This design was run with a modified .lib file in place of the original IHP SG13G2 PDK's. Gate delays, capacitances and power were changed (see the excerpt below), so these are not the results of the original IHP SG13G2. The PDK's .lef, .gds and wire RC files are unchanged.

## src/rtl/internal_framebuffer_stream_loader_pkg.sv

```systemverilog
// Shared definitions for the internal framebuffer loader and command handler.
// Latency: n/a (types and constant functions only).
// Backpressure: n/a.
//
// Contents:
//   fb_load_state_t          - loader FSM encoding (IDLE, LOAD, DRAIN, DONE)
//   fb_mem_mask_width(...)   - sub-pixel mask bits per RAM word
//   fb_mem_width(...)        - data bits per RAM word
//   fb_ppb_lg(...)           - log2 of pixels per beat
//   fb_mem_addr_width(...)   - RAM beat-address width
package internal_framebuffer_stream_loader_pkg;

  typedef enum logic [1:0] {
    IDLE  = 2'd0,
    LOAD  = 2'd1,
    DRAIN = 2'd2,
    DONE  = 2'd3
  } fb_load_state_t;

  // One mask bit per sub-pixel of every pixel in a RAM word.
  function automatic int fb_mem_mask_width(input int pixels_per_beat, input int sub_pixels);
    return pixels_per_beat * sub_pixels;
  endfunction

  function automatic int fb_mem_width(input int pixels_per_beat, input int sub_pixels,
                                      input int sub_pixel_width);
    return pixels_per_beat * sub_pixels * sub_pixel_width;
  endfunction

  function automatic int fb_ppb_lg(input int pixels_per_beat);
    return $clog2(pixels_per_beat);
  endfunction

  // The RAM is addressed in whole beats, so the pixel-index bits inside a
  // beat are dropped from the address.
  function automatic int fb_mem_addr_width(input int fb_size_in_pixel_lg, input int pixels_per_beat);
    return fb_size_in_pixel_lg - $clog2(pixels_per_beat);
  endfunction

endpackage

```

## src/rtl/internal_framebuffer_stream_loader_write_stage.sv

```systemverilog
// One-cycle register between an accepted stream beat and the RAM write port.
// Latency: 1 cycle from beat_write to writeEnablePort.
// Backpressure: none; accepts a write every cycle.
//
// Ports:
//   aclk, resetn     clock, synchronous active-low reset (clears only the enable)
//   beat_write       write this beat next cycle
//   beat_addr/data   RAM beat address and pixel data for the beat
//   beat_strb        per-sub-pixel stream strobe
//   conf_mask        per-sub-pixel enable, applied to every pixel of the beat
//   write*Port       registered RAM write port
import internal_framebuffer_stream_loader_pkg::*;

module internal_framebuffer_stream_loader_write_stage #(
  parameter int NUMBER_OF_PIXELS_PER_BEAT = 2,
  parameter int NUMBER_OF_SUB_PIXELS      = 4,
  parameter int SUB_PIXEL_WIDTH           = 8,
  parameter int ADDR_WIDTH                = 17
) (
  input  logic                                  aclk,
  input  logic                                  resetn,
  input  logic                                  beat_write,
  input  logic [ADDR_WIDTH-1:0]                 beat_addr,
  input  logic [fb_mem_width(NUMBER_OF_PIXELS_PER_BEAT, NUMBER_OF_SUB_PIXELS,
                             SUB_PIXEL_WIDTH)-1:0] beat_data,
  input  logic [fb_mem_mask_width(NUMBER_OF_PIXELS_PER_BEAT,
                                  NUMBER_OF_SUB_PIXELS)-1:0] beat_strb,
  input  logic [NUMBER_OF_SUB_PIXELS-1:0]       conf_mask,
  output logic [fb_mem_width(NUMBER_OF_PIXELS_PER_BEAT, NUMBER_OF_SUB_PIXELS,
                             SUB_PIXEL_WIDTH)-1:0] writeDataPort,
  output logic                                  writeEnablePort,
  output logic [ADDR_WIDTH-1:0]                 writeAddrPort,
  output logic [fb_mem_mask_width(NUMBER_OF_PIXELS_PER_BEAT,
                                  NUMBER_OF_SUB_PIXELS)-1:0] writeMaskPort
);

  localparam int MEM_MASK_WIDTH = fb_mem_mask_width(NUMBER_OF_PIXELS_PER_BEAT, NUMBER_OF_SUB_PIXELS);

  logic [MEM_MASK_WIDTH-1:0] beat_mask;

  // confMask is per sub-pixel; replicate it across every pixel of the beat.
  assign beat_mask = beat_strb & {NUMBER_OF_PIXELS_PER_BEAT{conf_mask}};

  always_ff @(posedge aclk) begin
    if (!resetn) begin
      writeEnablePort <= 1'b0;
    end else begin
      writeEnablePort <= beat_write;
    end
    // Payload registers only matter when the enable is high, so they are
    // left out of reset and only load on a real write.
    if (beat_write) begin
      writeAddrPort <= beat_addr;
      writeDataPort <= beat_data;
      writeMaskPort <= beat_mask;
    end
  end

endmodule

```

## src/rtl/internal_framebuffer_stream_loader.sv

```systemverilog
// Loads an AXI-Stream of pixel beats linearly into the framebuffer RAM from beat address 0.
// Latency: 1 cycle from accepted beat to RAM write; 1 beat/cycle throughput.
// Backpressure: none while loading; tready drops only when idle or once the load has ended.
//
// Ports:
//   aclk, resetn        clock, synchronous active-low reset
//   confMask            per-sub-pixel write enable, sampled on every beat
//   apply/applied       command handshake shared with the framebuffer command handler
//   cmdLoad, cmdSize    load command select and transfer size in pixels
//   s_axis_*            pixel beat stream (pixel 0 in the LSBs of tdata)
//   write*Port          RAM write port
//   statusShort/Long    sticky: stream ended early / stream overran cmdSize
import internal_framebuffer_stream_loader_pkg::*;

module internal_framebuffer_stream_loader #(
  parameter int NUMBER_OF_PIXELS_PER_BEAT    = 2,
  parameter int NUMBER_OF_SUB_PIXELS         = 4,
  parameter int SUB_PIXEL_WIDTH              = 8,
  parameter int FRAMEBUFFER_SIZE_IN_PIXEL_LG = 18,
  parameter int FB_SIZE_IN_PIXEL_LG          = 20,
  localparam int MEM_MASK_WIDTH = fb_mem_mask_width(NUMBER_OF_PIXELS_PER_BEAT, NUMBER_OF_SUB_PIXELS),
  localparam int MEM_WIDTH      = fb_mem_width(NUMBER_OF_PIXELS_PER_BEAT, NUMBER_OF_SUB_PIXELS,
                                               SUB_PIXEL_WIDTH),
  localparam int PPB_LG         = fb_ppb_lg(NUMBER_OF_PIXELS_PER_BEAT),
  localparam int MEM_ADDR_WIDTH = fb_mem_addr_width(FRAMEBUFFER_SIZE_IN_PIXEL_LG,
                                                    NUMBER_OF_PIXELS_PER_BEAT)
) (
  input  logic                            aclk,
  input  logic                            resetn,
  input  logic [NUMBER_OF_SUB_PIXELS-1:0] confMask,
  input  logic                            apply,
  output logic                            applied,
  input  logic                            cmdLoad,
  input  logic [FB_SIZE_IN_PIXEL_LG-1:0]  cmdSize,
  input  logic                            s_axis_tvalid,
  output logic                            s_axis_tready,
  input  logic                            s_axis_tlast,
  input  logic [MEM_WIDTH-1:0]            s_axis_tdata,
  input  logic [MEM_MASK_WIDTH-1:0]       s_axis_tstrb,
  output logic [MEM_WIDTH-1:0]            writeDataPort,
  output logic                            writeEnablePort,
  output logic [MEM_ADDR_WIDTH-1:0]       writeAddrPort,
  output logic [MEM_MASK_WIDTH-1:0]       writeMaskPort,
  output logic                            statusShort,
  output logic                            statusLong
);

  fb_load_state_t            state;
  logic [MEM_ADDR_WIDTH-1:0] beat_idx;
  logic [MEM_ADDR_WIDTH-1:0] beat_idx_nxt;
  logic [MEM_ADDR_WIDTH-1:0] size_beats;
  logic [MEM_ADDR_WIDTH-1:0] cmd_size_beats;
  logic                      beat_accept;
  logic                      beat_write;
  logic                      cmd_size_unused;

  // The sub-beat remainder and any bits above the RAM size are dropped, so
  // the largest load is 2^MEM_ADDR_WIDTH-1 beats.
  assign cmd_size_beats  = cmdSize[PPB_LG +: MEM_ADDR_WIDTH];
  assign cmd_size_unused = ^cmdSize;

  assign beat_accept  = s_axis_tvalid && s_axis_tready;
  // Beats accepted in DRAIN are swallowed; only LOAD beats reach the RAM.
  assign beat_write   = (state == LOAD) && beat_accept;
  // Natural wrap modulo 2^MEM_ADDR_WIDTH.
  assign beat_idx_nxt = beat_idx + MEM_ADDR_WIDTH'(1);

  always_ff @(posedge aclk) begin
    if (!resetn) begin
      state         <= IDLE;
      applied       <= 1'b1;
      s_axis_tready <= 1'b0;
      statusShort   <= 1'b0;
      statusLong    <= 1'b0;
    end else begin
      case (state)
        IDLE: begin
          s_axis_tready <= 1'b0;
          if (apply && cmdLoad) begin
            applied     <= 1'b0;
            beat_idx    <= '0;
            size_beats  <= cmd_size_beats;
            statusShort <= 1'b0;
            statusLong  <= 1'b0;
            if (cmd_size_beats == '0) begin
              state <= DONE;
            end else begin
              state         <= LOAD;
              s_axis_tready <= 1'b1;
            end
          end else if (!apply) begin
            // Held low while apply stays asserted so the requester sees a
            // clean handshake; non-load commands leave it untouched.
            applied <= 1'b1;
          end
        end

        LOAD: begin
          if (beat_accept) begin
            beat_idx <= beat_idx_nxt;
            if (beat_idx_nxt == size_beats) begin
              if (s_axis_tlast) begin
                s_axis_tready <= 1'b0;
                state         <= DONE;
              end else begin
                // Keep tready high and discard the rest of the packet so the
                // upstream stream is not left stalled mid-packet.
                statusLong <= 1'b1;
                state      <= DRAIN;
              end
            end else if (s_axis_tlast) begin
              statusShort   <= 1'b1;
              s_axis_tready <= 1'b0;
              state         <= DONE;
            end
          end
        end

        DRAIN: begin
          if (beat_accept && s_axis_tlast) begin
            s_axis_tready <= 1'b0;
            state         <= DONE;
          end
        end

        DONE: begin
          state <= IDLE;
        end

        default: begin
          state <= IDLE;
        end
      endcase
    end
  end

  internal_framebuffer_stream_loader_write_stage #(
    .NUMBER_OF_PIXELS_PER_BEAT (NUMBER_OF_PIXELS_PER_BEAT),
    .NUMBER_OF_SUB_PIXELS      (NUMBER_OF_SUB_PIXELS),
    .SUB_PIXEL_WIDTH           (SUB_PIXEL_WIDTH),
    .ADDR_WIDTH                (MEM_ADDR_WIDTH)
  ) u_write_stage (
    .aclk            (aclk),
    .resetn          (resetn),
    .beat_write      (beat_write),
    .beat_addr       (beat_idx),
    .beat_data       (s_axis_tdata),
    .beat_strb       (s_axis_tstrb),
    .conf_mask       (confMask),
    .writeDataPort   (writeDataPort),
    .writeEnablePort (writeEnablePort),
    .writeAddrPort   (writeAddrPort),
    .writeMaskPort   (writeMaskPort)
  );

endmodule

```

## config.mk

```make
export PLATFORM = ihp-sg13g2
export DESIGN_NAME = internal_framebuffer_stream_loader
export DESIGN_NICKNAME = d
export VERILOG_FILES = /design/src/rtl/internal_framebuffer_stream_loader_pkg.sv /design/src/rtl/internal_framebuffer_stream_loader_write_stage.sv /design/src/rtl/internal_framebuffer_stream_loader.sv
export SDC_FILE = /design/constraint.sdc
export NUM_CORES = 1
export LEC_CHECK = 0
export BUFFER_PORTS_ARGS = -buffer_cell sg13g2_buf_4
export CORE_MARGIN = 22
export CORE_UTILIZATION = 52
export DETAILED_ROUTE_END_ITERATION = 10
export LIB_FILES = /design/modified/sg13g2_stdcell_typ_1p20V_25C.lib
export PLACE_DENSITY_LB_ADDON = 0.25
export SYNTH_ARGS = -nofsm -noshare
export SYNTH_HDL_FRONTEND = slang
export SYNTH_SLANG_ARGS = --single-unit
```

## constraint.sdc

```tcl
create_clock -name aclk -period 1.8 [get_ports aclk]
set_input_delay 0.36 -clock aclk [delete_from_list [all_inputs] [get_ports aclk]]
set_output_delay 0.36 -clock aclk [all_outputs]
set_load 0.05 [all_outputs]
```

## ihp-sg13g2_excerpts/config.mk

```make
# From ihp-sg13g2/config.mk (excerpt)
# A value set with ?= is a default, which the design's own settings replace.
export DONT_USE_CELLS += \
sg13g2_lgcp_1 \
sg13g2_sighold \
sg13g2_slgcp_1 \
sg13g2_dfrbp_2
export IO_PLACER_V ?= Metal2
export IO_PLACER_H ?= Metal3
export CORE_MARGIN ?= 17.5
export PLACE_DENSITY ?= 0.65
export MIN_ROUTING_LAYER    ?= Metal2
export MAX_ROUTING_LAYER    ?= Metal5
```

## ihp-sg13g2_excerpts/tech.lef

```lef
# From ihp-sg13g2/lef/sg13g2_tech.lef (excerpt)
LAYER Metal1
  TYPE ROUTING ;
  DIRECTION HORIZONTAL ;
  PITCH 0.42 ;
  WIDTH 0.16 ;
END Metal1
LAYER Metal2
  TYPE ROUTING ;
  DIRECTION VERTICAL ;
  PITCH 0.48 ;
  WIDTH 0.20 ;
END Metal2
LAYER Metal3
  TYPE ROUTING ;
  DIRECTION HORIZONTAL ;
  PITCH 0.42 ;
  WIDTH 0.20 ;
END Metal3
LAYER Metal4
  TYPE ROUTING ;
  DIRECTION VERTICAL ;
  PITCH 0.48 ;
  WIDTH 0.20 ;
END Metal4
LAYER Metal5
  TYPE ROUTING ;
  DIRECTION HORIZONTAL ;
  PITCH 0.42 ;
  WIDTH 0.20 ;
END Metal5
# From ihp-sg13g2/lef/sg13g2_stdcell.lef (excerpt)
SITE CoreSite
  CLASS CORE ;
  SIZE 0.48 BY 3.78 ;
END CoreSite
```

## ihp-sg13g2_excerpts/setRC.tcl

```tcl
# From ihp-sg13g2/setRC.tcl (excerpt)
# Resistance in kohm and capacitance in pF, per um of wire. Final timing uses extracted values instead.
set_layer_rc -layer Metal2 -resistance 2.53519E-03 -capacitance 1.69121E-04
set_layer_rc -layer Metal3 -resistance 1.54329E-03 -capacitance 1.82832E-04
set_layer_rc -layer Metal4 -resistance 6.31424E-04 -capacitance 1.66454E-04
set_layer_rc -layer Metal5 -resistance 6.84051E-04 -capacitance 8.57431E-05
set_wire_rc -signal -resistance 2.07259E-03 -capacitance 1.73072E-04
set_wire_rc -clock -resistance 2.48603E-03 -capacitance 1.44812E-04
```

## ihp-sg13g2_excerpts/modified/cells.lib

```liberty
/* Modified .lib (not the original IHP SG13G2 values) */
/* An excerpt, not the whole library; the values are the modified ones that the flow read. Cells:
   for some kinds of gate, the type with the most instances after synthesis of run 1. Some cells of
   the worst setup path after layout of run 1 are included. Delay tables are given for some arcs of
   that path, cut to the rows and columns near its slews and loads. Where several tables fit an
   arc's edges, the slowest sets its delay; tables that set no delay on this path are left out.
   Further tables are examples, with their first few index points only. Other cells, attributes and
   tables are omitted. */
/* /design/modified/sg13g2_stdcell_typ_1p20V_25C.lib (modified) */
library (sg13g2_stdcell_typ_1p20V_25C) {
  delay_model : table_lookup;
  capacitive_load_unit (1,pf);
  leakage_power_unit : "1pW";
  time_unit : "1ns";
  voltage_unit : "1V";
  input_threshold_pct_fall : 50;
  input_threshold_pct_rise : 50;
  nom_voltage : 1.2;
  output_threshold_pct_fall : 50;
  output_threshold_pct_rise : 50;
  slew_lower_threshold_pct_fall : 20;
  slew_lower_threshold_pct_rise : 20;
  slew_upper_threshold_pct_fall : 80;
  slew_upper_threshold_pct_rise : 80;
  power_lut_template (POWER_7x7ds1) {
    variable_1 : input_transition_time;
    variable_2 : total_output_net_capacitance;
  }
  lu_table_template (TIMING_DELAY_7x7ds1) {
    variable_1 : input_net_transition;
    variable_2 : total_output_net_capacitance;
  }
  power_lut_template (passive_POWER_7x1ds1) {
    variable_1 : input_transition_time;
  }
  cell (sg13g2_a21oi_1) {
    area : 9.072;
    cell_leakage_power : 157.978;
    pin (Y) {
      direction : "output";
      function : "!((A1*A2)+B1)";
      timing () {
        related_pin : "A1";
        timing_sense : negative_unate;
        timing_type : combinational;
        cell_rise (TIMING_DELAY_7x7ds1) {
          index_1 ("0.0186, 0.0966, 0.174");
          index_2 ("0.001, 0.0234, 0.039");
          values ( \
            "0.0520703, 0.19836, 0.298297", \
            "0.0806391, 0.23439, 0.334797", \
            "0.0962776, 0.264682, 0.366367" \
          );
        }
      }
    }
    pin (A1) {
      direction : "input";
      capacitance : 0.00229058;
    }
    pin (A2) {
      direction : "input";
      capacitance : 0.00231761;
    }
    pin (B1) {
      direction : "input";
      capacitance : 0.0021875;
    }
  }
  cell (sg13g2_and3_1) {
    area : 12.7008;
    cell_leakage_power : 173.061;
    pin (X) {
      direction : "output";
      function : "(A*B*C)";
      timing () {
        related_pin : "A";
        timing_sense : positive_unate;
        timing_type : combinational;
        cell_rise (TIMING_DELAY_7x7ds1) {
          index_1 ("0.0186, 0.0966");
          index_2 ("0.001, 0.0234, 0.039");
          values ( \
            "0.0988904, 0.182059, 0.230418", \
            "0.13387, 0.2176, 0.266276" \
          );
        }
      }
    }
    pin (A) {
      direction : "input";
      capacitance : 0.00213;
    }
    pin (B) {
      direction : "input";
      capacitance : 0.0021121;
    }
    pin (C) {
      direction : "input";
      capacitance : 0.00211888;
    }
  }
  cell (sg13g2_buf_1) {
    area : 7.2576;
    cell_leakage_power : 184.229;
    pin (X) {
      direction : "output";
      function : "A";
      timing () {
        related_pin : "A";
        timing_sense : positive_unate;
        timing_type : combinational;
        cell_rise (TIMING_DELAY_7x7ds1) {
          index_1 ("0.0186, 0.0966, 0.174, 0.3294, 0.6408");
          index_2 ("0.001, 0.0234, 0.039");
          values ( \
            "0.0665992, 0.154522, 0.212914", \
            "0.111186, 0.199966, 0.258453", \
            "0.139076, 0.228844, 0.28722", \
            "0.178097, 0.271623, 0.329889", \
            "0.230555, 0.333671, 0.391437" \
          );
        }
      }
    }
    pin (A) {
      direction : "input";
      capacitance : 0.00196915;
    }
  }
  cell (sg13g2_dfrbpq_1) {
    area : 48.9888;
    cell_leakage_power : 1123.14;
    pin (Q) {
      direction : "output";
      function : "IQ";
      timing () {
        related_pin : "CLK";
        timing_sense : non_unate;
        timing_type : rising_edge;
        cell_rise (TIMING_DELAY_7x7ds1) {
          index_1 ("0.0186, 0.0966");
          index_2 ("0.0234, 0.039");
          values ( \
            "0.223772, 0.267521", \
            "0.262299, 0.306165" \
          );
        }
      }
    }
    pin (CLK) {
      direction : "input";
      capacitance : 0.00240962;
      internal_power () {
        rise_power (passive_POWER_7x1ds1) {
          index_1 ("0.0186, 0.0966, 0.174");
          values ( \
            "0.00751182, 0.00724914, 0.00726709" \
          );
        }
      }
    }
    pin (D) {
      direction : "input";
      capacitance : 0.00123507;
    }
    pin (RESET_B) {
      direction : "input";
      capacitance : 0.00442539;
    }
    ff (IQ,IQN) {
      clear : "RESET_B'";
      clocked_on : "CLK";
      next_state : "D";
    }
  }
  cell (sg13g2_inv_1) {
    area : 5.4432;
    cell_leakage_power : 131.677;
    pin (Y) {
      direction : "output";
      function : "!(A)";
      timing () {
        related_pin : "A";
        timing_sense : negative_unate;
        timing_type : combinational;
        cell_rise (TIMING_DELAY_7x7ds1) {
          index_1 ("0.0186, 0.0966");
          index_2 ("0.001, 0.0234");
          values ( \
            "0.0205647, 0.0848969", \
            "0.0398334, 0.127379" \
          );
        }
      }
    }
    pin (A) {
      direction : "input";
      capacitance : 0.00240866;
    }
  }
  cell (sg13g2_mux2_1) {
    area : 18.144;
    cell_leakage_power : 534.556;
    pin (X) {
      direction : "output";
      function : "(!S*A0)+(S*A1)";
      timing () {
        related_pin : "S";
        timing_sense : negative_unate;
        timing_type : combinational;
        when : "(A0 * !A1)";
        cell_fall (TIMING_DELAY_7x7ds1) {
          index_1 ("0.0186, 0.0966");
          index_2 ("0.001, 0.0234");
          values ( \
            "0.110886, 0.163747", \
            "0.137594, 0.190398" \
          );
        }
      }
      internal_power () {
        related_pin : "S";
        rise_power (POWER_7x7ds1) {
          index_1 ("0.0186, 0.0966, 0.174");
          index_2 ("0.001, 0.0234, 0.039");
          values ( \
            "0.00490146, 0.00510698, 0.00512183", \
            "0.00485213, 0.00504723, 0.00507877", \
            "0.00483528, 0.00499215, 0.00502542" \
          );
        }
      }
    }
    pin (A0) {
      direction : "input";
      capacitance : 0.00228005;
    }
    pin (A1) {
      direction : "input";
      capacitance : 0.00236538;
    }
    pin (S) {
      direction : "input";
      capacitance : 0.00414125;
    }
  }
  cell (sg13g2_nand3_1) {
    area : 9.072;
    cell_leakage_power : 160.42;
    pin (Y) {
      direction : "output";
      function : "!(A*B*C)";
      timing () {
        related_pin : "B";
        timing_sense : negative_unate;
        timing_type : combinational;
        cell_fall (TIMING_DELAY_7x7ds1) {
          index_1 ("0.0966, 0.174");
          index_2 ("0.001, 0.0234");
          values ( \
            "0.0800939, 0.225296", \
            "0.0974013, 0.257157" \
          );
        }
      }
    }
    pin (A) {
      direction : "input";
      capacitance : 0.00313895;
    }
    pin (B) {
      direction : "input";
      capacitance : 0.00328034;
    }
    pin (C) {
      direction : "input";
      capacitance : 0.0032473;
    }
  }
  cell (sg13g2_nor2_1) {
    area : 7.2576;
    cell_leakage_power : 121.068;
    pin (Y) {
      direction : "output";
      function : "!(A+B)";
      timing () {
        related_pin : "B";
        timing_sense : negative_unate;
        timing_type : combinational;
        cell_rise (TIMING_DELAY_7x7ds1) {
          index_1 ("0.0186, 0.0966");
          index_2 ("0.001, 0.0234, 0.039");
          values ( \
            "0.0404058, 0.191388, 0.294094", \
            "0.0664829, 0.231634, 0.334454" \
          );
        }
      }
    }
    pin (A) {
      direction : "input";
      capacitance : 0.00294946;
    }
    pin (B) {
      direction : "input";
      capacitance : 0.00283149;
    }
  }
  cell (sg13g2_o21ai_1) {
    area : 9.072;
    cell_leakage_power : 230.485;
    pin (Y) {
      direction : "output";
      function : "!((A1+A2)*B1)";
      timing () {
        related_pin : "A1";
        timing_sense : negative_unate;
        timing_type : combinational;
        cell_rise (TIMING_DELAY_7x7ds1) {
          index_1 ("0.0186, 0.0966");
          index_2 ("0.001, 0.0234");
          values ( \
            "0.0842203, 0.28177", \
            "0.120139, 0.3226" \
          );
        }
      }
      internal_power () {
        related_pin : "B1";
        rise_power (POWER_7x7ds1) {
          index_1 ("0.0186, 0.0966");
          index_2 ("0.001, 0.0234, 0.039");
          values ( \
            "0.00108747, 0.00141724, 0.00141235", \
            "0.000988987, 0.00126568, 0.00129071" \
          );
        }
      }
    }
    pin (A1) {
      direction : "input";
      capacitance : 0.00333783;
    }
    pin (A2) {
      direction : "input";
      capacitance : 0.00330719;
    }
    pin (B1) {
      direction : "input";
      capacitance : 0.00317753;
    }
  }
  cell (sg13g2_or3_2) {
    area : 14.5152;
    cell_leakage_power : 322.028;
    pin (X) {
      direction : "output";
      function : "(A+B+C)";
      timing () {
        related_pin : "A";
        timing_sense : positive_unate;
        timing_type : combinational;
        cell_rise (TIMING_DELAY_7x7ds1) {
          index_1 ("0.0186, 0.0966");
          index_2 ("0.001, 0.0468");
          values ( \
            "0.0997881, 0.198489", \
            "0.158448, 0.258096" \
          );
        }
      }
    }
    pin (A) {
      direction : "input";
      capacitance : 0.00232712;
    }
    pin (B) {
      direction : "input";
      capacitance : 0.00226939;
    }
    pin (C) {
      direction : "input";
      capacitance : 0.00215704;
    }
  }
  cell (sg13g2_tiehi) {
    area : 7.2576;
    cell_leakage_power : 114.39;
    pin (L_HI) {
      direction : "output";
      function : "1";
    }
  }
  cell (sg13g2_xnor2_1) {
    area : 14.5152;
    cell_leakage_power : 241.511;
    pin (Y) {
      direction : "output";
      function : "!(A^B)";
      timing () {
        related_pin : "A";
        timing_sense : non_unate;
        timing_type : combinational;
        cell_rise (TIMING_DELAY_7x7ds1) {
          index_1 ("0.0186, 0.0966, 0.174");
          index_2 ("0.001, 0.0234, 0.039");
          values ( \
            "0.0549401, 0.188279, 0.27911", \
            "0.0827572, 0.220769, 0.311968", \
            "0.100038, 0.248831, 0.340817" \
          );
        }
      }
    }
    pin (A) {
      direction : "input";
      capacitance : 0.00562179;
    }
    pin (B) {
      direction : "input";
      capacitance : 0.00508831;
    }
  }
}
```

# results with the modified .lib
### Cells and area after synthesis of run 1, for the excerpt's cell types

Instances and area
* dfrbpq_1: count 130, area of all instances 6368.5 um2
* mux2_1: count 103, area of all instances 1868.8 um2
* o21ai_1: count 40, area of all instances 362.9 um2
* nand3_1: count 29, area of all instances 263.1 um2
* buf_1: count 18, area of all instances 130.6 um2
* nor2_1: count 16, area of all instances 116.1 um2
* a21oi_1: count 14, area of all instances 127.0 um2
* inv_1: count 14, area of all instances 76.2 um2
* xnor2_1: count 11, area of all instances 159.7 um2
* and3_1: count 3, area of all instances 38.1 um2
* or3_2: count 2, area of all instances 29.0 um2
* tiehi: count 1, area of all instances 7.3 um2
* other types (27): count 106, area of all instances 1426.0 um2
* all cells: count 487, area of all instances 10973.4 um2

### Slew, load and delay along the final worst setup path of run 1

With extracted wires. A load is pins plus wire; the timer also models wire resistance, so a delay can differ from the table's value at that load.

* path kind: register to register
* clock arrival at the launching flip-flop: 0.4809 ns

Arc by arc
* dfrbpq_1: timing arc CLK->Q, edge in and out rise->rise, input wire delay 0.0000 ns, input transition 0.0308 ns, output load 0.0249 pF, cell delay 0.2337 ns
* nand3_1: timing arc B->Y, edge in and out rise->fall, input wire delay 0.0004 ns, input transition 0.1080 ns, output load 0.0070 pF, cell delay 0.1221 ns
* nor2_1: timing arc B->Y, edge in and out fall->rise, input wire delay 0.0000 ns, input transition 0.0876 ns, output load 0.0193 pF, cell delay 0.1972 ns
* buf_1: timing arc A->X, edge in and out rise->rise, input wire delay 0.0002 ns, input transition 0.2030 ns, output load 0.0343 pF, cell delay 0.2773 ns
* buf_1: timing arc A->X, edge in and out rise->rise, input wire delay 0.0007 ns, input transition 0.1957 ns, output load 0.0081 pF, cell delay 0.1731 ns
* buf_1: timing arc A->X, edge in and out rise->rise, input wire delay 0.0001 ns, input transition 0.0629 ns, output load 0.0345 pF, cell delay 0.2216 ns
* buf_1: timing arc A->X, edge in and out rise->rise, input wire delay 0.0006 ns, input transition 0.1959 ns, output load 0.0049 pF, cell delay 0.1604 ns
* mux2_1: timing arc S->X, edge in and out rise->fall, input wire delay 0.0000 ns, input transition 0.0483 ns, output load 0.0043 pF, cell delay 0.1287 ns

* arrival time: 1.9970 ns
* data required time: 2.1653 ns
* path slack: 0.1683 ns

# results with the modified .lib
==> out/qor.txt, run 1 <==
Tcrit/Tclk final -> 90.65%
Iteration count of the initial detailed-routing pass -> 4
Total clock buffers created by CTS -> 49
Main area contributors after synthesis -> dfrbpq_1, mux2_1, o21ai_1, nand3_1, buf_16
Design internal power -> 0.006170 W
Ys Warns -> 1
HPWL Detailed -> 18.85 mm
Die area -> 0.03582 mm^2
Violated checks -> fanout limit
Root buffer selected by CTS -> buf_8
Number of max-fanout violations in the final report -> 1
Slew HR -> 86.46%
Weighted congestion reported at the end of routability-driven placement -> 0.6082
Number of levels the H-tree was split into -> 5
Count of antenna-violating nets left after detailed routing -> 0
Post-CTS Hold Fix Bufs -> 0
Combinational share of power -> 17.5%
Number of standard cells after synthesis -> 487
Clock network latency to the later pin of the worst-skew pair -> 490 ps
Portion of total power attributed to the clock network -> 42.8%
Class of the worst hold path -> input port to register
Routed length per instance -> 26.65 um
Unrepaired setup endpoints after global routing -> false
Peak VDD IR -> 0.007744 V
Area overhead of the layout relative to synthesis -> 45.95%
Cell mode on critical path -> buf_1
Most used cells in the layout excluding fill and tap cells -> buf_4, dfrbpq_1, tiehi, mux2_1, buf_1
Largest net degree at the start of global routing -> 17
Power per cell area -> 507.1 mW/mm^2
DRC Markers -> 0
Slowest CP cell -> buf_1
Std-Cell Rows -> 38
Post-Synthesis Mean Instance Area -> 22.53 um^2
Final count of hold timing violations -> 0
First-pass GRT wire length -> 35.27 mm
Slew Viols, Final -> 0
CTS tree -> built
Cell taking the most area after synthesis -> dfrbpq_1
Final #Nets -> 978
Number of DRC markers after the initial detailed-route iteration -> 258
Max-cap violations -> 0
Ant. Diodes -> 0
Kind of critical path -> register to register
Port bufs -> 192
Endpoint kind of the worst setup timing path -> register
Actual transition at the worst max-transition pin -> 339.5 ps
Net load switching power -> 0.001951 W
Number of antenna violations at the first check in global routing -> 0
Maximum clock rate -> 0.6129 GHz
Number of unique standard cell types used by synthesis -> 39
Final worst path period need -> 1632 ps
Share of synthesized area occupied by flip-flops and latches -> 58.04%
Combined area of all synthesized cells -> 0.01097 mm^2
Die outline height -> 189.3 um
Setup-violating endpoint count in the final report -> 0
Share of final-layout standard cells stronger than drive strength 1 -> 29.57%
Part of the power in registers -> 39.6%
Routed Wire Length -> 23.35 mm
Minimum setup slack after placement -> -37.92 ps
Number of vias after detailed routing -> 4609
Share of total power consumed by net switching -> 24.02%
Core outline area -> 0.02082 mm^2
Total global routing overflow -> 0
Initial Utilization -> 52.70%
Inserted tap cell count -> 0
Required time of the critical path -> 2170 ps
Number of storage elements in the synthesis netlist -> 130
Number of filler instances in the final layout -> 799
Final worst slack -> 168.3 ps
Via-per-instance ratio -> 5.261
Total GRT Usage -> 8.813%
Clock tree skew after final layout -> 11.23 ps
Biggest cell delay along the critical path -> 280 ps
Run status -> finished with violations
Clk slew on worst S/H paths -> 30 ps
Final total negative setup slack -> 0 ps
Worst path arrival time -> 2000 ps
Most common cell after layout, fill and taps aside -> buf_4
Cell Chain, Critical Path -> nand3_1, nor2_1, buf_1, buf_1, buf_1, buf_1, mux2_1
Maximum fanout encountered on the critical timing path -> 8
Die Wd -> 189.3 um
Worst Setup Start Kind -> register
Number of buffers on the longest clock path -> 3
Static leakage power -> 862.5 nW
Share of the synthesized area in the top cell type -> 58.04%
Number of placed I/O pins -> 196
# clock sinks -> 130
Number of global-route vias before repair -> 4850
[cell usage after synthesis]
| cell | count |
|---|---|
| or3_2 | 2 |
| and3_1 | 3 |
| buf_16 | 4 |
| a221oi_1 | 1 |
| mux2_1 | 103 |
| o21ai_1 | 40 |
| or2_2 | 1 |
| nor2_1 | 16 |
| or2_1 | 2 |
| tiehi | 1 |
| nor2_2 | 1 |
| nand2_1 | 15 |
| a21o_1 | 2 |
| nor4_1 | 7 |
| mux2_2 | 2 |
| nand2b_1 | 4 |
| dfrbpq_1 | 130 |
| and4_1 | 2 |
| nand3_1 | 29 |
| or4_1 | 1 |
| nor2b_1 | 6 |
| nand4_1 | 7 |
| xor2_1 | 6 |
| a21oi_2 | 1 |
| inv_4 | 1 |
| buf_1 | 18 |
| nand3b_1 | 8 |
| buf_8 | 7 |
| a22oi_1 | 2 |
| or3_1 | 2 |
| a21oi_1 | 14 |
| nand2_2 | 2 |
| nor4_2 | 3 |
| and2_1 | 2 |
| xnor2_1 | 11 |
| buf_4 | 8 |
| inv_1 | 14 |
| buf_2 | 5 |
| nor3_1 | 4 |
[flip-flops by register name, summed over array words and instances, names as in the netlist]
| register | count |
|---|---|
| size_beats | 17 |
| statusLong | 1 |
| statusShort | 1 |
| beat_idx | 17 |
| s_axis_tready | 1 |
| state | 2 |
| u_write_stage.writeMaskPort | 8 |
| u_write_stage.writeEnablePort | 1 |
| u_write_stage.writeDataPort | 64 |
| applied | 1 |
| u_write_stage.writeAddrPort | 17 |
[power by group through the flow]
stage	combinational [W]	clock [W]	sequential, W
finish	0.00143	0.00348	0.00322
global route	0.00151	0.00367	0.00326
CTS	0.00143	0.00352	0.00322
detailed placement	0.00142	0	0.00325
global placement	0.00140	0	0.00323
floorplan	0.000284	0	0.00373
[through the flow]
| step | instance area, um^2 | total power, W | hold slack (ps) | util [%] | std cells |
|---|---|---|---|---|---|
| floorplan | 11910 | 0.004017 | 284.0 | - | 616 |
| global placement | 14450 | 0.004624 | 285.9 | 69.40 | 819 |
| detailed placement | 14460 | 0.004668 | 287.1 | 69.43 | 820 |
| CTS | 15970 | 0.008179 | 41.76 | 76.71 | 871 |
| global route | 16020 | 0.008434 | 13.27 | 76.92 | 876 |
| finish | 16020 | 0.008122 | 64.71 | 76.92 | 876 |
[area by class of cell]
class | instances | area (um^2) | share of cell area, %
Sequential cell | 130 | 6369 | 39.76
Inverter | 15 | 87.09 | 0.5438
Timing Repair Buffer | 251 | 3222 | 20.12
Tie cell | 130 | 943.5 | 5.891
Clock inverter | 2 | 10.89 | 0.06797
Clock buffer | 49 | 1504 | 9.392
Multi-Input combinational cell | 299 | 3879 | 24.22
[routing by layer]
metal	wire length [um]	vias up	global-route usage [%]
Metal4	920	4	0.02497
Metal2	12170	2018	22.37
Metal1	-	2461	-
Metal5	31	-	0
Metal3	10230	126	13.83
[worst max-delay path, delay by kind of cell, from the launching register on]
kind / cells / cell delay, ps
flip-flops: 1 / 230
AND/OR/NAND/NOR: 2 / 320
buffers and inverters: 4 / 830
multiplexers: 1 / 130
[logic make-up after synthesis]
logic type,share of synthesized area (%)
buffers and inverters,6.614
and+or+nand+nor,10.48
AOI/OAI and AO/OA,5.158
other,0.06614
muxes,17.39
xor gates and xnor gates,2.249
DFF,58.04
[worst paths after layout]
path                                endpoint  slack (ps)  depth (start not counted)                            start
max          u_write_stage.writeDataPort[15]         170                          7                         state[0]
min          u_write_stage.writeDataPort[63]          60                          2                 s_axis_tdata[63]
max reg2reg  u_write_stage.writeDataPort[15]         170                          7                         state[0]
min reg2reg  u_write_stage.writeDataPort[57]         290                          1  u_write_stage.writeDataPort[57]
[repair_timing]
action	CTS	global route
endpoints found under the hold margin	0	0
resized for setup	0	1
endpoints found under the setup margin	0	3
setup buffers	0	5
No activity file was read; power rests on OpenSTA's default activity.
==> run 2, diff against run 1 <==
Settings changed: ABC_AREA from default to 1.
# results with the modified .lib
==> run 2 against run 1 <==
- the run ends with fanout limit, setup timing unresolved
- sequential power rose by 25%
- area after synthesis shrank 6.1%
- highest routed layer unchanged
- sequential share of layout area decreased by 0.13 points
- non-clock buffer count up 27
- largest power group is now registers
- final area up 0.41%
- register-to-register slack got worse by 550 ps
- largest cell class unchanged
==> out/qor.txt, run 2 <==
Cell taking the most area after synthesis -> dfrbpq_1
Post-route cell area -> 0.01608 mm^2 (+0.41%)
Hold-critical path depth -> 2 (unchanged)
Share of total power consumed by net switching -> 32.54% (+8.5 points)
Number of levels the H-tree was split into -> 5 (unchanged)
Routed Wire Length -> 25.40 mm (+8.8%)
Number of max-fanout violations in the final report -> 1 (unchanged)
Combinational share of power -> 32.4% (+15 points)
Clock tree skew after final layout -> 6.805 ps (-4.420 ps)
Number of filler instances in the final layout -> 688 (-14%)
# clock sinks -> 130 (unchanged)
Final worst slack -> -383.5 ps (-551.8 ps)
Most common cell after layout, fill and taps aside -> buf_4
Instance area at placement -> 0.01439 mm^2 (-0.45%)
Startpoint of the worst-slack reg-to-reg timing path -> beat_idx[1]
Dominant synthesized flop cell -> dfrbpq_1
Via-per-instance ratio -> 5.156 (-2.0%)
Kind of critical path -> register to register
Initial Utilization -> 52.38% (-0.32 points)
Final #Nets -> 1053 (+7.7%)
Iteration count of the initial detailed-routing pass -> 4 (unchanged)
FF-to-FF End -> state[0]
Number of DRC markers after the initial detailed-route iteration -> 344 (+33%)
Endpoint kind of the worst setup timing path -> register
Metal2 routed wirelength after detailed routing -> 14.03 mm (+15%)
Total GRT Usage -> 9.989% (+1.2 points)
Final total negative setup slack -> -1460 ps (-1460 ps)
Largest register by flop count -> u_write_stage.writeDataPort
Max-cap violations -> 0 (unchanged)
DRC Markers -> 0 (unchanged)
Top layer in use -> Metal5
Weighted congestion reported at the end of routability-driven placement -> 0.5883 (-3.3%)
Net load switching power -> 0.003633 W (+86%)
Number of vias after detailed routing -> 4903 (+6.4%)
Worst Setup Start Kind -> register
Static leakage power -> 732.9 nW (-15%)
Count of antenna-violating nets left after detailed routing -> 0 (unchanged)
Portion of total power attributed to the clock network -> 31.5% (-11 points)
Most used standard cell by instance count after synthesis -> dfrbpq_1
Run status -> finished with violations
Sum of Metal3 wire segment lengths after detailed routing -> 10.72 mm (+4.8%)
Total clock buffers created by CTS -> 49 (unchanged)
Power per cell area -> 694.3 mW/mm^2 (+37%)
Die outline height -> 184.8 um (-2.4%)
Number of storage elements in the synthesis netlist -> 130 (unchanged)
Unrepaired setup endpoints after global routing -> true
Part of the power in registers -> 36.2% (-3.4 points)
Port bufs -> 192 (unchanged)
Maximum clock rate -> 0.4580 GHz (-25%)
Number of buffers on the longest clock path -> 3 (unchanged)
Final worst path period need -> 2183 ps (+551.8 ps)
Design internal power -> 0.007531 W (+22%)
Worst reg-to-reg setup slack -> -380 ps (-550 ps)
Slew HR -> 89.19% (+2.7 points)
Number of standard cells after synthesis -> 518 (+6.4%)
Clock network latency to the later pin of the worst-skew pair -> 480 ps (about the same)
Clk slew on worst S/H paths -> 30 ps (about the same)
Metal4 Routed Length -> 643 um (-30%)
Post-CTS Hold Fix Bufs -> 0 (unchanged)
Number of cells on the worst reg-to-reg path -> 20 (+13)
Core outline area -> 0.01967 mm^2 (-5.5%)
Die area -> 0.03414 mm^2 (-4.7%)
Hold wc startpoint -> s_axis_tdata[31]
Total global routing overflow -> 0 (unchanged)
Final count of hold timing violations -> 0 (unchanged)
Peak VDD IR -> 0.008574 V (+11%)
Largest net degree at the start of global routing -> 17 (unchanged)
Number of antenna violations at the first check in global routing -> 0 (unchanged)
First-pass GRT wire length -> 37.84 mm (+7.3%)
Required time of the critical path -> 2160 ps (about the same)
CTS tree -> built
Worst path arrival time -> 2550 ps (+550 ps)
Number of unique standard cell types used by synthesis -> 24 (-38%)
Number of global-route vias before repair -> 5154 (+6.3%)
Routed length per instance -> 26.70 um (+0.19%)
Combined area of all synthesized cells -> 0.01030 mm^2 (-6.1%)
Smallest hold slack -> 63.13 ps (-1.583 ps)
Hold EP -> u_write_stage.writeDataPort[31]
Share of synthesized area occupied by flip-flops and latches -> 61.81% (+3.8 points)
Ys Warns -> 1 (unchanged)
Maximum fanout encountered on the critical timing path -> 3 (-5)
Share of final-layout standard cells stronger than drive strength 1 -> 29.65% (+0.087 points)
Tcrit/Tclk final -> 121.3% (+31 points)
Post-Synthesis Mean Instance Area -> 19.89 um^2 (-12%)
Flip-flop count of the largest register after layout -> 64 (unchanged)
Die Wd -> 184.8 um (-2.4%)
Slew Viols, Final -> 0 (unchanged)
Area overhead of the layout relative to synthesis -> 56.07%
Root buffer selected by CTS -> buf_8
Inserted tap cell count -> 0 (unchanged)
Class of the worst hold path -> input port to register
Share of the synthesized area in the top cell type -> 61.81% (+3.8 points)
Number of placed I/O pins -> 196 (unchanged)
Actual transition at the worst max-transition pin -> 270.9 ps (-68.55 ps)
Post-synth top cells -> dfrbpq_1, mux2_1, nand2_1
Std-Cell Rows -> 37 (-2.6%)
Main area contributors after synthesis -> dfrbpq_1, mux2_1, nand2_1, o21ai_1, inv_1
HPWL Detailed -> 19.00 mm (+0.84%)
Ant. Diodes -> 0 (unchanged)
Violated checks -> fanout limit, setup timing
Most used cells in the layout excluding fill and tap cells -> buf_4, tiehi, dfrbpq_1, mux2_1, buf_1
Setup-violating endpoint count in the final report -> 5 (+5)
-- run 2: how the worst max path moves through the flow --
stage                            from       end  slack [ps]
after global placement    beat_idx[0]  state[1]        -220
final                     beat_idx[1]  state[0]        -380
after detailed placement  beat_idx[0]  state[0]        -330
after floorplan           beat_idx[0]  state[1]        -270
after global routing      beat_idx[0]  state[0]        -610
after CTS                 beat_idx[1]  state[1]        -370
-- run 2: repair_timing --
item	CTS	global route
setup buffers	6	5
resized for setup	6	14
endpoints found under the setup margin	6	9
pin swaps	12	19
cloned	0	0
-- run 2: area by class of cell --
class                           instances  area (um^2)  area share (%)
Clock buffer                           49         1504           9.354
Timing Repair Buffer                  278         3484           21.66
Tie cell                              130        943.5           5.867
Multi-Input combinational cell        311         3487           21.69
Clock inverter                          2        10.89         0.06770
Inverter                               51        277.6           1.726
Sequential cell                       130         6374           39.64
-- run 2: through the flow --
stage	worst slack, ps	util, %	power [W]	instances
after floorplan	-273.3	-	0.006051	647
after global routing	-614.3	81.75	0.01162	951
final	-383.5	81.75	0.01117	951
after global placement	-221.8	73.17	0.007459	889
after CTS	-373.0	81.19	0.01118	946
after detailed placement	-328.8	73.17	0.007563	889
-- run 2: logic make-up (layout without fill, tap and decap cells) --
family | Yosys count | count (layout) | share of synthesized area, %
and+or+nand+nor | 158 | 158 | 12.89
DFF | 130 | 130 | 61.81
buffers and inverters | 76 | 380 | 4.649
muxes | 70 | 70 | 12.33
AOI/OAI and AO/OA | 65 | 65 | 5.723
xor gates and xnor gates | 18 | 18 | 2.536
other | 1 | 130 | 0.07043
-- run 2: worst max-delay path: stages (launching register included) --
cell      delay (ps)
dfrbpq_2         200
buf_8            100
nand2_2           70
nor3_2           130
nand4_1          150
nor2b_1          130
nand3_1          150
buf_2            170
nand2_2           50
nand3_1           70
nand2_1           50
nand3_1           90
nor2b_2           70
nand3_1          100
nor2b_2           90
nand3_1          140
nand2_2           70
nand2_2           70
nand2_2           40
nand2_2           50
nor2_2            60
-- run 2: metal layers --
layer / GRT usage, % / up-vias
Metal2: 26.06 / 2220
Metal4: 0.1869 / 2
Metal1: - / 2566
Metal3: 15.04 / 115
Metal5: 0 / -
-- run 2: power by group through the flow --
| stage | clock network, W | registers (W) | logic [W] |
|---|---|---|---|
| 3_5_place_dp | 0 | 0.00405 | 0.00352 |
| 2_1_floorplan | 0 | 0.00529 | 0.000762 |
| 4_1_cts | 0.00355 | 0.00404 | 0.00359 |
| 5_1_grt | 0.00369 | 0.00412 | 0.00382 |
| 3_3_place_gp | 0 | 0.00400 | 0.00346 |
| 6_report | 0.00352 | 0.00404 | 0.00361 |
==> run 3, diff against run 2 <==
Settings changed: CORE_UTILIZATION 52 to 55.
Clock period 1.8 ns to 2.8 ns, I/O delays scaled along.
# results with the modified .lib
==> run 3 against run 2 <==
- the flow finishes with violations (fanout limit)
- sequential power shrank 36%
- via count shrank 8.0%
- clock skew grew 6.1 ps
- highest routed layer unchanged
- register-to-register slack gained 730 ps
- clock-buffer cell count is the same
- critical path type unchanged
- largest power group unchanged
- flip-flop and latch count is the same
- combinational power shrank 38%
- largest cell class unchanged
==> out/qor.txt, run 3 (synthesized netlist as in run 2, its figures left out) <==
Run status -> finished with violations
Violated checks -> fanout limit
Final worst path period need -> 2451 ps (+267.3 ps)
Share of final-layout standard cells stronger than drive strength 1 -> 28.44% (-1.2 points)
Count of antenna-violating nets left after detailed routing -> 0 (unchanged)
Kind of critical path -> register to register
Final total negative setup slack -> 0 ps (+1460 ps)
Number of global-route vias before repair -> 4768 (-7.5%)
Required time of the critical path -> 3250 ps (+1090 ps)
Max-cap violations -> 0 (unchanged)
Static leakage power -> 692.0 nW (-5.6%)
Die Wd -> 180.9 um (-2.1%)
Non-filler instance count after layout -> 893 (-6.1%)
Post-route cell area -> 0.01490 mm^2 (-7.4%)
Worst setup path startpoint -> beat_idx[0]
Class of the worst hold path -> input port to register
Hold wc startpoint -> s_axis_tdata[43]
Worst Setup Start Kind -> register
Final #Nets -> 995 (-5.5%)
First-pass GRT wire length -> 34.24 mm (-9.5%)
CTS tree -> built
Total GRT Usage -> 9.322% (-0.67 points)
Total global routing overflow -> 0 (unchanged)
Peak VDD IR -> 0.004181 V (-51%)
Area overhead of the layout relative to synthesis -> 44.58%
Largest net degree at the start of global routing -> 17 (unchanged)
Via-per-instance ratio -> 5.054 (-2.0%)
DRC Markers -> 0 (unchanged)
Number of levels the H-tree was split into -> 5 (unchanged)
Worst path arrival time -> 2900 ps (+350 ps)
Clk slew on worst S/H paths -> 50 ps (+20 ps)
# clock sinks -> 130 (unchanged)
Iteration count of the initial detailed-routing pass -> 4 (unchanged)
Startpoint of the worst-slack reg-to-reg timing path -> beat_idx[0]
Actual transition at the worst max-transition pin -> 319.1 ps (+48.13 ps)
Clock tree skew after final layout -> 12.88 ps (+6.072 ps)
Weighted congestion reported at the end of routability-driven placement -> 0.6292 (+7.0%)
Tcrit/Tclk final -> 87.53% (-34 points)
Slew Viols, Final -> 0 (unchanged)
Endpoint kind of the worst setup timing path -> register
Die outline height -> 180.9 um (-2.1%)
Maximum fanout encountered on the critical timing path -> 6 (+3)
Core outline area -> 0.01855 mm^2 (-5.7%)
Post-CTS Hold Fix Bufs -> 0 (unchanged)
Power per cell area -> 410.3 mW/mm^2 (-41%)
Ant. Diodes -> 0 (unchanged)
HPWL Detailed -> 18.53 mm (-2.5%)
Number of antenna violations at the first check in global routing -> 0 (unchanged)
Flip-flop count of the largest register after layout -> 64 (unchanged)
Number of placed I/O pins -> 196 (unchanged)
Metal2 routed wirelength after detailed routing -> 12.15 mm (-13%)
Final count of hold timing violations -> 0 (unchanged)
Slew HR -> 87.28% (-1.9 points)
Total setup buffers inserted after CTS -> 0 (-6)
Total clock buffers created by CTS -> 49 (unchanged)
Largest register by flop count -> u_write_stage.writeDataPort
Number of buffers on the longest clock path -> 3 (unchanged)
Number of max-fanout violations in the final report -> 1 (unchanged)
Most used cells in the layout excluding fill and tap cells -> buf_4, dfrbpq_1, tiehi, mux2_1, nand2_1
Most common cell after layout, fill and taps aside -> buf_4
Fraction of the core area covered by cells at the end of the flow -> 80.31% (-1.4 points)
Maximum clock rate -> 0.4080 GHz (-11%)
Sum of Metal3 wire segment lengths after detailed routing -> 9.990 mm (-6.8%)
Std-Cell Rows -> 36 (-2.7%)
Initial Utilization -> 55.55% (+3.2 points)
Number of DRC markers after the initial detailed-route iteration -> 199 (-42%)
Number of gates resized after cts -> 0 (-6)
Root buffer selected by CTS -> buf_4
Post-Place Cells -> 842 (-5.3%)
Routed Wire Length -> 22.48 mm (-11%)
Inserted tap cell count -> 0 (unchanged)
Routed length per instance -> 25.17 um (-5.7%)
Setup-violating endpoint count in the final report -> 0 (-5)
Port bufs -> 192 (unchanged)
Top layer in use -> Metal5
Unrepaired setup endpoints after global routing -> false
Clock network latency to the later pin of the worst-skew pair -> 580 ps (+100 ps)
Number of vias after detailed routing -> 4513 (-8.0%)
Metal4 Routed Length -> 330 um (-49%)
Die area -> 0.03272 mm^2 (-4.2%)
Instance area at placement -> 0.01403 mm^2 (-2.5%)
[run 3: through the flow]
step | worst slack, ps | hold WS (ps) | total power, W
2_1_floorplan | 724.6 | 279.2 | 0.003890
3_3_place_gp | 487.3 | 286.1 | 0.004772
3_5_place_dp | 414.8 | 287.1 | 0.004846
4_1_cts | 362.6 | 152.8 | 0.006156
5_1_grt | 89.80 | 118.3 | 0.006401
6_report | 349.2 | 173.5 | 0.006113
[run 3: final cells by class]
cell class	instances	area [um^2]
tie cells	130	943.5
flip-flops and latches	130	6369
clock buffers	49	856.4
repair buffers	220	2992
clock inverters	2	10.89
fillers	679	3652
inverters	51	277.6
multi-input cells	311	3449
[run 3: path summary, 6_finish.rpt]
| kind | to | slack [ps] | depth (start not counted) |
|---|---|---|---|
| max reg2reg | state[0] | 350 | 17 |
| max | state[0] | 350 | 17 |
| min | u_write_stage.writeDataPort[43] | 170 | 2 |
| min reg2reg | u_write_stage.writeDataPort[32] | 300 | 1 |
[run 3: worst max-delay path, cell delays in order (launching register included)]
cell and delay [ps]:
dfrbpq_1 260, nand2_1 160, nor3_2 140, nand4_1 190, nor2b_1 170, nand3_1 160, nor2b_1 160, nand4_1 240
nand2_1 80, nand2_1 100, xnor2_1 80, nor2b_2 140, nand3_1 130, nand2_2 70, nand2_2 70, nand2_2 40
nand2_2 50, nor2_2 60
[run 3: metal layers]
metal / global-route usage (%) / vias up
Metal1: - / 2450
Metal4: 0.08225 / 2
Metal5: 0 / -
Metal2: 23.69 / 1989
Metal3: 14.59 / 72
[run 3: where the power goes]
group	internal (W)	switching (W)
clock	0.000825	0.000459
combinational	0.000810	0.00144
sequential	0.00234	0.000231
total	0.00398	0.00214
